--- config.mk ---
export PLATFORM = asap7
export DESIGN_NAME = ascii_frame_sequencer
export DESIGN_NICKNAME = d
export VERILOG_FILES = /design/src/rtl/ascii_frame_sequencer.sv
export SDC_FILE = /design/constraint.sdc
export NUM_CORES = 1
export LEC_CHECK = 0
export BUFFER_PORTS_ARGS = -buffer_cell BUFx2_ASAP7_75t_R
export CORE_MARGIN = 2
export CORE_UTILIZATION = 66
export CORNER = TC
export CTS_BUF_LIST = BUFx2_ASAP7_75t_R
export CTS_CLUSTER_SIZE = 24
export DETAILED_ROUTE_END_ITERATION = 10
export PLACE_DENSITY_LB_ADDON = 0.1
export RECOVER_POWER = 100
export SYNTH_ARGS = -nofsm -noshare
export SYNTH_HDL_FRONTEND = slang
export SYNTH_SLANG_ARGS = --single-unit
--- constraint.sdc ---
# times in ps, capacitances in fF
create_clock -name clk -period 1320 [get_ports clk]
set_input_delay 264 -clock clk [delete_from_list [all_inputs] [get_ports clk]]
set_output_delay 264 -clock clk [all_outputs]
set_load 2 [all_outputs]
--- src/rtl/ascii_frame_sequencer.sv ---
// Turns a stream of ASCII decimal digits, one frame per terminator byte, into
// unsigned values delivered over valid/ready, with error reporting for bad input.
module ascii_frame_sequencer #(
    parameter int          MAX_DIGITS = 3,
    parameter int          OUT_W      = 8,
    parameter logic [7:0]  TERM       = 8'h0D
) (
    input  logic             clk,
    input  logic             rst,
    input  logic [7:0]       rx_byte,
    input  logic             rx_dv,
    output logic [OUT_W-1:0] val_out,
    output logic             val_valid,
    input  logic             val_ready,
    output logic             err,
    output logic [1:0]       err_code,
    output logic             busy
);
    localparam int ACC_W = OUT_W + 4;
    localparam int CNT_W = $clog2(MAX_DIGITS + 1);
    localparam logic [ACC_W-1:0] MAX_VAL = {4'b0000, {OUT_W{1'b1}}};

    localparam logic [1:0] E_OVERRUN = 2'b00;
    localparam logic [1:0] E_EMPTY   = 2'b01;
    localparam logic [1:0] E_BADCHR  = 2'b10;
    localparam logic [1:0] E_RANGE   = 2'b11;

    typedef enum logic [1:0] {IDLE, ACCUM, HOLD, DISCARD} state_t;

    state_t             state_q;
    logic [ACC_W-1:0]   acc_q;
    logic [CNT_W-1:0]   cnt_q;
    logic               ovr_q;
    logic [OUT_W-1:0]   val_out_q;
    logic               val_valid_q;
    logic               err_q;
    logic [1:0]         err_code_q;
    logic               busy_q;

    logic               is_digit;
    logic               is_term;
    logic [3:0]         dig_val;
    logic [ACC_W-1:0]   acc_d;
    logic               range_bad;
    logic               ovr_d;

    // Low nibble of '0'..'9' is the digit value itself.
    assign is_digit  = (rx_byte >= 8'h30) && (rx_byte <= 8'h39);
    assign is_term   = (rx_byte == TERM);
    assign dig_val   = rx_byte[3:0];
    assign acc_d     = acc_q * ACC_W'(10) + {{(ACC_W-4){1'b0}}, dig_val};
    assign range_bad = (cnt_q == CNT_W'(MAX_DIGITS)) || (acc_d > MAX_VAL);
    // A byte dropped in HOLD on the handshake cycle still decides where we go next.
    assign ovr_d     = rx_dv ? !is_term : ovr_q;

    always_ff @(posedge clk) begin
        if (rst) begin
            state_q     <= IDLE;
            acc_q       <= '0;
            cnt_q       <= '0;
            ovr_q       <= 1'b0;
            val_out_q   <= '0;
            val_valid_q <= 1'b0;
            err_q       <= 1'b0;
            err_code_q  <= E_OVERRUN;
            busy_q      <= 1'b0;
        end else begin
            err_q <= 1'b0;
            case (state_q)
                IDLE: begin
                    if (rx_dv) begin
                        if (is_digit) begin
                            acc_q   <= {{(ACC_W-4){1'b0}}, dig_val};
                            cnt_q   <= CNT_W'(1);
                            state_q <= ACCUM;
                            busy_q  <= 1'b1;
                        end else if (is_term) begin
                            err_q      <= 1'b1;
                            err_code_q <= E_EMPTY;
                        end else if (rx_byte != 8'h0A) begin
                            err_q      <= 1'b1;
                            err_code_q <= E_BADCHR;
                            state_q    <= DISCARD;
                            busy_q     <= 1'b1;
                        end
                    end
                end
                ACCUM: begin
                    if (rx_dv) begin
                        if (is_digit) begin
                            if (range_bad) begin
                                err_q      <= 1'b1;
                                err_code_q <= E_RANGE;
                                state_q    <= DISCARD;
                            end else begin
                                acc_q <= acc_d;
                                cnt_q <= cnt_q + CNT_W'(1);
                            end
                        end else if (is_term) begin
                            val_out_q   <= acc_q[OUT_W-1:0];
                            val_valid_q <= 1'b1;
                            ovr_q       <= 1'b0;
                            state_q     <= HOLD;
                        end else begin
                            err_q      <= 1'b1;
                            err_code_q <= E_BADCHR;
                            state_q    <= DISCARD;
                        end
                    end
                end
                HOLD: begin
                    if (rx_dv) begin
                        err_q      <= 1'b1;
                        err_code_q <= E_OVERRUN;
                        ovr_q      <= ovr_d;
                    end
                    if (val_ready) begin
                        val_valid_q <= 1'b0;
                        if (ovr_d) begin
                            state_q <= DISCARD;
                        end else begin
                            state_q <= IDLE;
                            busy_q  <= 1'b0;
                        end
                    end
                end
                DISCARD: begin
                    if (rx_dv && is_term) begin
                        state_q <= IDLE;
                        busy_q  <= 1'b0;
                    end
                end
                default: begin
                    state_q <= IDLE;
                    busy_q  <= 1'b0;
                end
            endcase
        end
    end

    assign val_out   = val_out_q;
    assign val_valid = val_valid_q;
    assign err       = err_q;
    assign err_code  = err_code_q;
    assign busy      = busy_q;
endmodule

* Word level (Yosys, flattened, before mapping) *
Index checks and enable logic that the tools add are counted.

word-level totals
  register bits after elaboration = 30
  output and inout bits = 13
  input port bits = 12
  word-level logic and storage cells = 117

cells by class
  multiply operators = 1
  reduce and logical (&&, ||, !) cells = 16
  eq/ne operators = 23
  add/sub/neg operators = 2
  multiplexer cells = 62
  bitwise logic cells = 1
  magnitude comparators = 3

operators with widths
  cell                                                            number
  2-to-1 mux 12 bit                                               5
  2-to-1 mux 2 bit                                                23
  2-to-1 mux 1 bit                                                26
  != test 2 bit, second input constant                            12
  one-hot mux 12 bit (2 select lines)                             1
  != test 3 bit, second input constant                            5
  AND reduction 7 bit                                             2
  adder 12 x 4 -> 12 bit                                          1
  greater-than comparator 12 x 8 -> 1 bit, second input constant  1
  multiplier 12 x 3 -> 11 bit, second input constant              1
  AND reduction 5 bit                                             2
  == test 8 x 4 -> 1 bit, second input constant                   1
  >= comparator 8 x 6 -> 1 bit, second input constant             1
  <= comparator 8 x 6 -> 1 bit, second input constant             1
  != test 8 x 4 -> 1 bit, second input constant                   1
  one-hot mux 2 bit (4 select lines)                              1
  AND reduction 8 bit                                             1
  == test 2 bit, second input constant                            3
  one-hot mux 1 bit (3 select lines)                              2
  one-hot mux 2 bit (3 select lines)                              1
  AND reduction 6 bit                                             1
  nonzero test 3 bit                                              2
  one-hot mux 1 bit (2 select lines)                              2
  one-hot mux 2 bit (2 select lines)                              1
  other kinds (9)                                                 11

* Longest topological paths before layout *
Gate-level depths: netlist of run 1.

  word-level depth = 8
  depth in mapped cells = 14
  mapped depth without buffers = 12

* Least setup slack after synthesis of run 1 *
Ideal clock, no wire load.

  path type = input port to flip-flop
  start = input rx_byte[1]
  end = register cnt_q[0]
  path buffers = 1
  data arrival time = 569.6 ps
  path slack = 730.3 ps
  stages on the path = 11
  library setup time = 20.2 ps
  data required time = 1299.8 ps
  path through = AND2x2 -> FAx1 -> INVx1 -> AND3x1 -> OA221x2 -> AND4x2 -> NAND3x1 -> OR4x1 -> BUFx6f -> NAND3x2 -> OA211x2

between the ends
  longest elaborated chain between the ends = 5
  elaborated cells on any way between the ends = 10
  those cells by class = add/sub (1); order compare (3); eq/ne (3); reduce/logical (3)

ends and longest elaborated chain
  item                                     line  source
  start, declared                          10    input logic [7:0] rx_byte,
  adder 12 x 4 -> 12 bit                   51    assign acc_d = acc_q * ACC_W'(10) + {{(ACC_W-4){1'b0}}, dig_val};
  greater-than comparator 12 x 8 -> 1 bit  52    assign range_bad = (cnt_q == CNT_W'(MAX_DIGITS)) || (acc_d > MAX_VAL);
  logical OR 1 bit                         52
  != test 2 bit (no line)                  --
  AND reduction 6 bit (no line) *          --
  end signal, assigned                     97    cnt_q <= cnt_q + CNT_W'(1);
  end, declared                            32    logic [CNT_W-1:0] cnt_q;

Mark *: on every way between the ends. The rest lies on a longest branch, timed or not.
A chain may end at the register's enable or synchronous reset.

* Worst setup path in the final report of run 1 *
Ends and elaborated chain as after synthesis.

==> results of run 1 <==
## path summary, 6_finish.rpt
path,slack [ps],startpoint,to,cells past startpoint
worst min-delay path,59,val_valid,val_valid,1
worst min register to register,59,val_valid,val_valid,1
worst max-delay path,711,rx_byte[1],cnt_q[0],11
worst max register to register,797,acc_q[3],cnt_q[0],11
## metrics by stage
stage	setup WS (ps)	util (%)	total power, mW	area, um^2	hold WS, ps
after floorplan	730	-	0.0406	37.2	56.8
after global placement	677	71.6	0.0425	38.6	58.9
after detailed placement	669	71.6	0.0426	38.6	60.0
after CTS	726	72.6	0.0555	39.2	59.9
after global routing	703	72.4	0.0571	39.0	63.4
final	711	72.4	0.0557	39.0	59.3
## cell families after synthesis
| logic type | synth area share, % |
|---|---|
| XOR/XNOR | 10.7 |
| AND/OR/NAND/NOR | 27.7 |
| flip-flops | 22.8 |
| AO/OA/AOI/OAI | 25.9 |
| adder cells (fa/ha/maj) | 2.90 |
| buffers and inverters | 10.1 |
## Yosys cell counts, types with 3 or more instances
cell type,number,area (um^2)
INVx1,40,1.75
DFFHQNx1,29,8.46
NAND2x1,20,1.75
OA211x2,17,1.98
AO21x1,16,1.40
AND2x2,13,1.14
AND5x1,13,1.52
NOR2x1,12,1.05
XNOR2x2,12,1.92
BUFx2,11,0.802
OR3x1,11,0.962
AND3x1,10,0.875
OA21x2,10,1.02
OR4x1,10,1.02
AO21x2,7,0.714
XNOR2x1,7,1.22
BUFx6f,6,0.875
OR2x2,5,0.437
AO22x1,4,0.525
AOI21x1,4,0.467
FAx1,4,0.816
OAI21x1,4,0.467
AND4x1,3,0.306
AO211x2,3,0.700
XOR2x2,3,0.481
## layout by cell type, fill, tap and decap left out, types with 4 or more instances in the layout
master	synthesis	layout
INVx1	40	40
BUFx2	11	30
DFFHQNx1	29	29
NAND2x1	20	20
OA211x2	17	17
AO21x1	16	16
AND2x2	13	13
AND5x1	13	13
NOR2x1	12	12
XNOR2x2	12	12
OR3x1	11	11
OA21x2	10	10
AND3x1	10	10
OR4x1	10	10
XNOR2x1	7	7
AO21x2	7	7
OR2x2	5	5
INVx2	2	4
OAI21x1	4	4
AOI21x1	4	4
AO22x1	4	4
FAx1	4	4
## worst register-to-register path, delay by kind of cell (launching register included)
kind,cells,stage delay [ps]
adders and majority gates,2,106
AOI/OAI and AO/OA,3,95
DFF,1,97
and+or+nand+nor,6,214
## power groups by stage
| stage | Clock (mW) | Sequential, mW | Combinational, mW |
|---|---|---|---|
| 6_report | 0.0142 | 0.0290 | 0.0125 |
| 5_1_grt | 0.0149 | 0.0290 | 0.0132 |
| 4_1_cts | 0.0141 | 0.0289 | 0.0125 |
| 3_5_place_dp | 0 | 0.0301 | 0.0125 |
| 3_3_place_gp | 0 | 0.0301 | 0.0124 |
| 2_1_floorplan | 0 | 0.0291 | 0.0115 |
## layer usage
layer / share of wire, % / vias up / GRT usage, %
M1: - / 1069 / -
M2: 43 / 1436 / 16.1
M3: 45 / 178 / 11.2
M4: 11 / 14 / 1.66
M5: 0.88 / 0 / 0.793
M6: 0 / 0 / 0
M7: 0 / - / 0
## flip-flops by register name (all words and copies together) (netlist names)
signal	flops
acc_q	11
state_q	2
val_valid	1
busy	1
err_code	2
cnt_q	2
ovr_q	1
val_out	8
err	1
## layout make-up
class                           instances  area, um^2  share of cell area (%)
Clock buffer                            6       0.437                    1.12
Clock inverter                          2       0.117                   0.299
Inverter                               42        1.87                    4.78
Multi-Input combinational cell        213        24.8                    63.6
Sequential cell                        29        8.46                    21.7
Tap cell                               54        1.57                    4.03
Timing Repair Buffer                   24        1.75                    4.48
==> out/metrics.yaml, run 1 <==
syn_nets: 319
switching_share_pct: 31.0
via_count: 2697
finalHoldViolations: 0
setup_tns_ps: 0
cts_setup_buffers: 0
cts_resized: 0
grt_overflow: 0
outcome: "complete, no violations"
fmax_mhz: 1640
worst_slew_pin_slew_ps: 170
critPathLaunchType: "primary input"
cts_root_buf: "BUFx2"
clk_pin_slew_ps: 28
powerDensity_nw_per_um2: 1430
port_buffers: 24
drt_iter0_drc: 112
place_congestion: 0.569
dp_cells: 362
synthFlopType: "DFFHQNx1"
crit_required_ps: 1357
slew_violations: 0
nets: 331
cts-buffers-inserted: 5
final_cells: 370
synth_cells: 303
p_comb_share_pct: 22.5
endpoint_kind: "flop"
ant_nets: 0
avgSynthCellArea_um2: 0.123
grt_first_pass_wirelength_um: 1120
setup_viol_count_final: 0
clk_path_buf_depth: 2
wl_m4_um: 76
async_flop_share_pct: 0
grt_use_total_pct: 6.15
path_max_fanout: 12
io_pins: 25
ys_warn_count: 1
fin_crit_sh_pct: 46.1
cp_slowest_cell: "OR4x1"
syn_area_um2: 37.2
wl_m3_um: 308
post-route-min-period_ps: 609
hold_path.class: "reg -> reg"
path_delay_family: "simple AND/OR/NAND/NOR gates"
hpwl_um: 533
fp.dieArea_um2: 132
internal-power_mw: 0.0384
max_stage_delay_ps: 67
diodes: 0
clkPwrFrac_pct: 25.5
grt_max_degree: 32
vdd_ir_drop_max_mv: 0.362
rsz0062_at_grt: "false"
tritoncts: "done"
crit_path_cell_trace: "BUFx2 -> AND2x2 -> FAx1 -> INVx1 -> AND3x1 -> OA221x2 -> AND4x2 -> NAND3x1 -> OR4x1 -> NAND3x1 -> OA211x2"
finClkSkew_ps: 4.49
die_h_um: 11.5
num_rows: 27
arrival_ps: 646
wirelength_um: 684
die_w_um: 11.5
crit_top_cell: "NAND3x1"
ys_ff_latch: 29
relSlewSlack_pct: 46.9
synth_cell_types: 45
wl_per_cell_um: 1.85
wl_m2_um: 292
dr.pass1.iters: 4
leakage_nw: 36.8
htreeDepth: 2
drive_gt1_share_pct: 36.7
core_um2: 53.9
via_per_inst: 7.29
start_util_pct: 68.9
drc: 0
fillCellCount: 299
cts_sinks: 29
p_seq_share_pct: 52.0
synth-seq-area-share_pct: 22.8
postCtsHoldBufs: 0
critical_path_buf_inv_count: 2
switching_power_mw: 0.0173
drv_cap: 0
insertion_delay_ps: 50
area_growth_pct: 5.02
critPathKind: "in -> reg"
grt_pass1_vias: 2441
Power figures use the tool's default switching activity.
==> inputs of run 2 (changes only) <==
Settings changed: CORE_UTILIZATION 66 to 62.
Clock period 1320 ps to 580 ps, I/O delays scaled along.
==> out/metrics.yaml, run 2 (synthesis gave the netlist of run 1 again) <==
outcome: "complete, no violations"
slew_violations: 0  # unchanged
port_buffers: 24  # unchanged
rsz0062_at_grt: "false"
die_w_um: 11.7  # +2.1%
finClkSkew_ps: 5.43  # +0.935 ps
dp_cells: 366  # +1.1%
max_stage_delay_ps: 96  # +28 ps
mostFrequentLayoutCells: "INVx1 (40), DFFHQNx1 (29), BUFx2 (29)"
leakage_nw: 37.3  # +1.3%
clk_pin_slew_ps: 35  # +7 ps
cts_sinks: 29  # unchanged
hpwl_um: 535  # +0.36%
powerDensity_nw_per_um2: 3310  # +130%
drc: 0  # unchanged
postCtsHoldBufs: 0  # unchanged
wirelength_um: 690  # +0.88%
cts_root_buf: "BUFx2"
path_max_fanout: 12  # unchanged
wl_per_cell_um: 1.84  # -0.20%
hp-start: "val_valid"
drv_cap: 0  # unchanged
post-route-min-period_ps: 519
via_per_inst: 7.20  # -1.3%
grt_pass1_vias: 2398  # -1.8%
critPathLaunchType: "flop"
grt_first_pass_wirelength_um: 1130  # +0.71%
insertion_delay_ps: 54  # +4 ps
path_delay_family: "simple AND/OR/NAND/NOR gates"
endpoint_kind: "flop"
core_um2: 58.0  # +7.5%
grt_max_degree: 32  # unchanged
tritoncts: "done"
startpoint: "acc_q[3]"
fmax_mhz: 1930
cts_resized: 0  # unchanged
grt_use_m4_pct: 2.35  # +0.69 points
use_m3_pct: 12.3  # +1.1 points
io_pins: 25  # unchanged
via_count: 2691  # -0.22%
crit_required_ps: 621  # -736 ps
area_growth_pct: 5.81
arrival_ps: 560  # -86 ps
ant_nets: 0  # unchanged
grt_use_total_pct: 6.21  # +0.056 points
setup_viol_count_final: 0  # unchanged
start_util_pct: 64.1  # -4.8 points
final_common_cell: "INVx1"
num_rows: 28  # +3.7%
cp_slowest_cell: "DFFHQNx1"
grtUsagem2_pct: 14.3  # -1.8 points
fp.dieArea_um2: 138  # +4.2%
fin_crit_sh_pct: 89.5
place_congestion: 0.588  # +3.2%
largest_reg_flops: 11  # unchanged
clk_path_buf_depth: 2  # unchanged
vdd_ir_drop_max_mv: 0.780  # +120%
regMostFlops: "acc_q"
setup_tns_ps: 0  # unchanged
final_cells: 374  # +1.1%
dr.pass1.iters: 4  # unchanged
diodes: 0  # unchanged
place_ws_ps: 77.7  # -591 ps
grt_overflow: 0  # unchanged
finalHoldViolations: 0  # unchanged
worstReg2RegStart: "acc_q[3]"
cts_setup_buffers: 0  # unchanged
crit_top_cell: "NAND3x1"
worst_slew_pin_slew_ps: 172  # +1.56 ps
critPathKind: "reg -> reg"
die_h_um: 11.7  # +2.1%
drt_iter0_drc: 101  # -9.8%
finalWorstSetupSlack_ps: 61.1  # -650 ps
drive_gt1_share_pct: 36.8  # +0.084 points
hold_path.class: "reg -> reg"
cts-buffers-inserted: 5  # unchanged
htreeDepth: 2  # unchanged
grt-busiest-layer: "M2"
nets: 333  # +0.60%
final_util_pct: 67.8  # -4.5 points
relSlewSlack_pct: 46.4  # -0.49 points
critical_path_buf_inv_count: 1  # -1
crit_path_cell_trace: "XOR2x2 -> AND2x2 -> FAx1 -> INVx1 -> OA221x2 -> AND4x2 -> NAND3x1 -> OR4x1 -> NAND3x1 -> OA211x2"
-- run 2: changes by cell type in the layout (fill, tap and decap cells not counted) --
cell,previous run,this run
INVx4,0,3
BUFx3,0,2
INVx2,4,2
AO22x1,4,5
AO22x2,1,0
BUFx2,30,29
-- run 2: layer usage --
metal	routed length [um]	vias to the layer above
M1	-	1073
M2	276	1438
M3	337	157
M4	68	23
M5	8	0
M6	0	0
M7	0	-
-- run 2: path summary, 6_finish.rpt --
check	end	slack, ps	cells after the start
hold reg to reg	val_valid	59	1
setup reg to reg	cnt_q[0]	61	10
hold / removal	val_valid	59	1
setup / recovery	cnt_q[0]	61	10
-- run 2: worst reg2reg max path, stage delays in order, from the launching register on --
cell,delay [ps]
DFFHQNx1,96
XOR2x2,46
AND2x2,25
FAx1,72
INVx1,21
OA221x2,30
AND4x2,41
NAND3x1,16
OR4x1,67
NAND3x1,54
OA211x2,41
-- run 2: through the flow --
step,hold slack (ps),cell area (um^2),power [mW]
global placement,59.0,38.8,0.0968
finish,58.9,39.3,0.130
global route,60.5,39.3,0.134
detailed placement,59.5,38.8,0.0968
floorplan,56.8,37.2,0.0924
CTS,59.0,39.5,0.130
-- run 2: final cells by class --
type                       instances  area, um^2
multi-input combinational        213        24.8
fill                             321        18.6
sequential                        29        8.46
timing repair buffer              26        1.92
inverter                          42        1.87
tap                               56        1.63
clock buffer                       5       0.365
clock inverter                     3       0.262
-- run 2: power by group --
part	leakage (nW)	internal [mW]	switching [mW]
clock	0.648	0.0112	0.0246
sequential	6.39	0.0626	0.00319
combinational	30.3	0.0134	0.0151
==> inputs of run 3 (changes only) <==
==> constraint.sdc (replaced) <==
# times in ps, capacitances in fF
create_clock -name clk -period 590 [get_ports clk]
set_input_delay 59 -clock clk [delete_from_list [all_inputs] [get_ports clk]]
set_output_delay 59 -clock clk [all_outputs]
set_load 2 [all_outputs]
==> out/metrics.yaml, run 3 (synthesis gave the netlist of run 1 again) <==
outcome: "complete, no violations"
r2r_setup_slack_ps: 67  # +6 ps
regMostFlops: "acc_q"
critPathLaunchType: "flop"
largest_reg_flops: 11  # unchanged
arrival_ps: 563  # +3 ps
dr.pass1.iters: 4  # unchanged
final_common_cell: "INVx1"
endpoint_kind: "flop"
core_um2: 58.0  # unchanged
switching_power_mw: 0.0423  # -1.4%
setup_tns_ps: 0  # unchanged
grt_first_pass_wirelength_um: 1200  # +6.2%
io_pins: 25  # unchanged
clkPwrFrac_pct: 27.4  # about the same
postCtsHoldBufs: 0  # unchanged
cts_sinks: 29  # unchanged
diodes: 0  # unchanged
hpwl_um: 543  # +1.5%
powerDensity_nw_per_um2: 3270  # -1.2%
hp-start: "rst"
path_max_fanout: 12  # unchanged
place_congestion: 0.576  # -2.0%
hold_slack_ps: 28.5  # -30.4 ps
ant_nets: 0  # unchanged
htreeDepth: 2  # unchanged
drt_iter0_drc: 114  # +13%
grt_use_total_pct: 6.59  # +0.39 points
drive_gt1_share_pct: 36.4  # -0.40 points
clk_pin_slew_ps: 33  # -2 ps
fmax_mhz: 1910  # -0.76%
start_util_pct: 64.1  # unchanged
tritoncts: "done"
multi_input_area_um2: 24.8  # unchanged
via_per_inst: 7.38  # +2.6%
p_seq_share_pct: 50.5  # about the same
grt_max_degree: 32  # unchanged
rsz0062_at_grt: "false"
clk_path_buf_depth: 2  # unchanged
p_comb_share_pct: 22.1  # +0.2 points
hold_path_end: "ovr_q"
post-route-min-period_ps: 523  # +3.95 ps
min_path_cells: 2  # +1
num_rows: 28  # unchanged
finalHoldViolations: 0  # unchanged
cts_resized: 0  # unchanged
grt_pass1_vias: 2513  # +4.8%
fp.dieArea_um2: 138  # unchanged
cts_root_buf: "BUFx2"
setup_viol_count_final: 0  # unchanged
mostFrequentLayoutCells: "INVx1 (40), DFFHQNx1 (29), BUFx2 (29)"
slew_violations: 0  # unchanged
wirelength_um: 719  # +4.2%
fillCellCount: 320  # -0.31%
insertion_delay_ps: 54  # about the same
hold_path.class: "in -> reg"
drv_cap: 0  # unchanged
leakage_nw: 36.9  # -1.1%
vdd_ir_drop_max_mv: 0.910  # +17%
worst_slew_pin_slew_ps: 173  # +1.02 ps
switching_share_pct: 33.0  # +0.054 points
finalPower_mw: 0.128  # -1.6%
die_w_um: 11.7  # unchanged
fin_crit_sh_pct: 88.6  # -0.85 points
cts_setup_buffers: 0  # unchanged
port_buffers: 24  # unchanged
internal-power_mw: 0.0857  # -1.7%
r2r_end: "cnt_q[0]"
die_h_um: 11.7  # unchanged
crit_required_ps: 630  # +9 ps
critPathKind: "reg -> reg"
nets: 331  # -0.60%
ff_latch_area_um2: 8.46  # unchanged
drc: 0  # unchanged
grt_overflow: 0  # unchanged
wl_per_cell_um: 1.93  # +4.8%
worstReg2RegStart: "acc_q[3]"
via_count: 2747  # +2.1%
area_growth_pct: 5.34
relSlewSlack_pct: 46.1  # -0.32 points
finClkSkew_ps: 6.20  # +0.771 ps
cts-buffers-inserted: 5  # unchanged
r2r_cells: 10  # unchanged
==> run 3: cell count changes in the layout (fill, tap and decap cells not counted), sizes merged <==
| cell | change |
|---|---|
| BUF | -2 |
==> run 3: how the worst max path moves through the flow <==
stage               slack (ps)       end      from
floorplan                  147  cnt_q[0]  acc_q[1]
global placement            98  cnt_q[0]  acc_q[3]
detailed placement          85  cnt_q[0]  acc_q[3]
CTS                         83  cnt_q[0]  acc_q[3]
global route                51  cnt_q[0]  acc_q[3]
finish                      67  cnt_q[0]  acc_q[3]
==> run 3: final cells by class <==
cell class / count / area share [%]
timing repair buffer: 24 / 4.47
tap: 56 / 4.17
sequential: 29 / 21.6
clock inverter: 3 / 0.670
clock buffer: 5 / 0.931
multi-input combinational: 213 / 63.4
inverter: 42 / 4.77
==> run 3: power by group through the flow <==
stage / clock network (mW) / logic (mW) / registers [mW]
2_1_floorplan: 0 / 0.0257 / 0.0651
3_5_place_dp: 0 / 0.0281 / 0.0673
6_report: 0.0351 / 0.0282 / 0.0647
3_3_place_gp: 0 / 0.0280 / 0.0673
5_1_grt: 0.0371 / 0.0296 / 0.0649
4_1_cts: 0.0351 / 0.0283 / 0.0646
==> run 3: metal layers <==
layer | vias to the layer above | global-route usage (%) | wire [um]
M4 | 19 | 2.41 | 76
M6 | 0 | 0 | 0
M5 | 0 | 1.04 | 8
M1 | 1068 | - | -
M2 | 1468 | 15.0 | 270
M3 | 192 | 13.4 | 363
M7 | - | 0 | 0
==> run 3: worst max-delay path, cell delays in order, from the launching register on <==
cell	delay [ps]
DFFHQNx1	98
XOR2x2	46
AND2x2	24
FAx1	69
INVx1	22
OA221x2	30
AND4x2	41
NAND3x1	16
OR4x1	67
NAND3x1	53
OA211x2	41
==> run 3: stage by stage <==
| step | util (%) | worst slack, ps | cells | cell area, um^2 |
|---|---|---|---|---|
| finish | 67.5 | 67.1 | 372 | 39.1 |
| CTS | 67.8 | 83.5 | 372 | 39.3 |
| floorplan | - | 147 | 303 | 37.2 |
| detailed placement | 66.7 | 84.7 | 364 | 38.7 |
| global placement | 66.7 | 98.3 | 364 | 38.7 |
| global route | 67.5 | 51.1 | 372 | 39.1 |
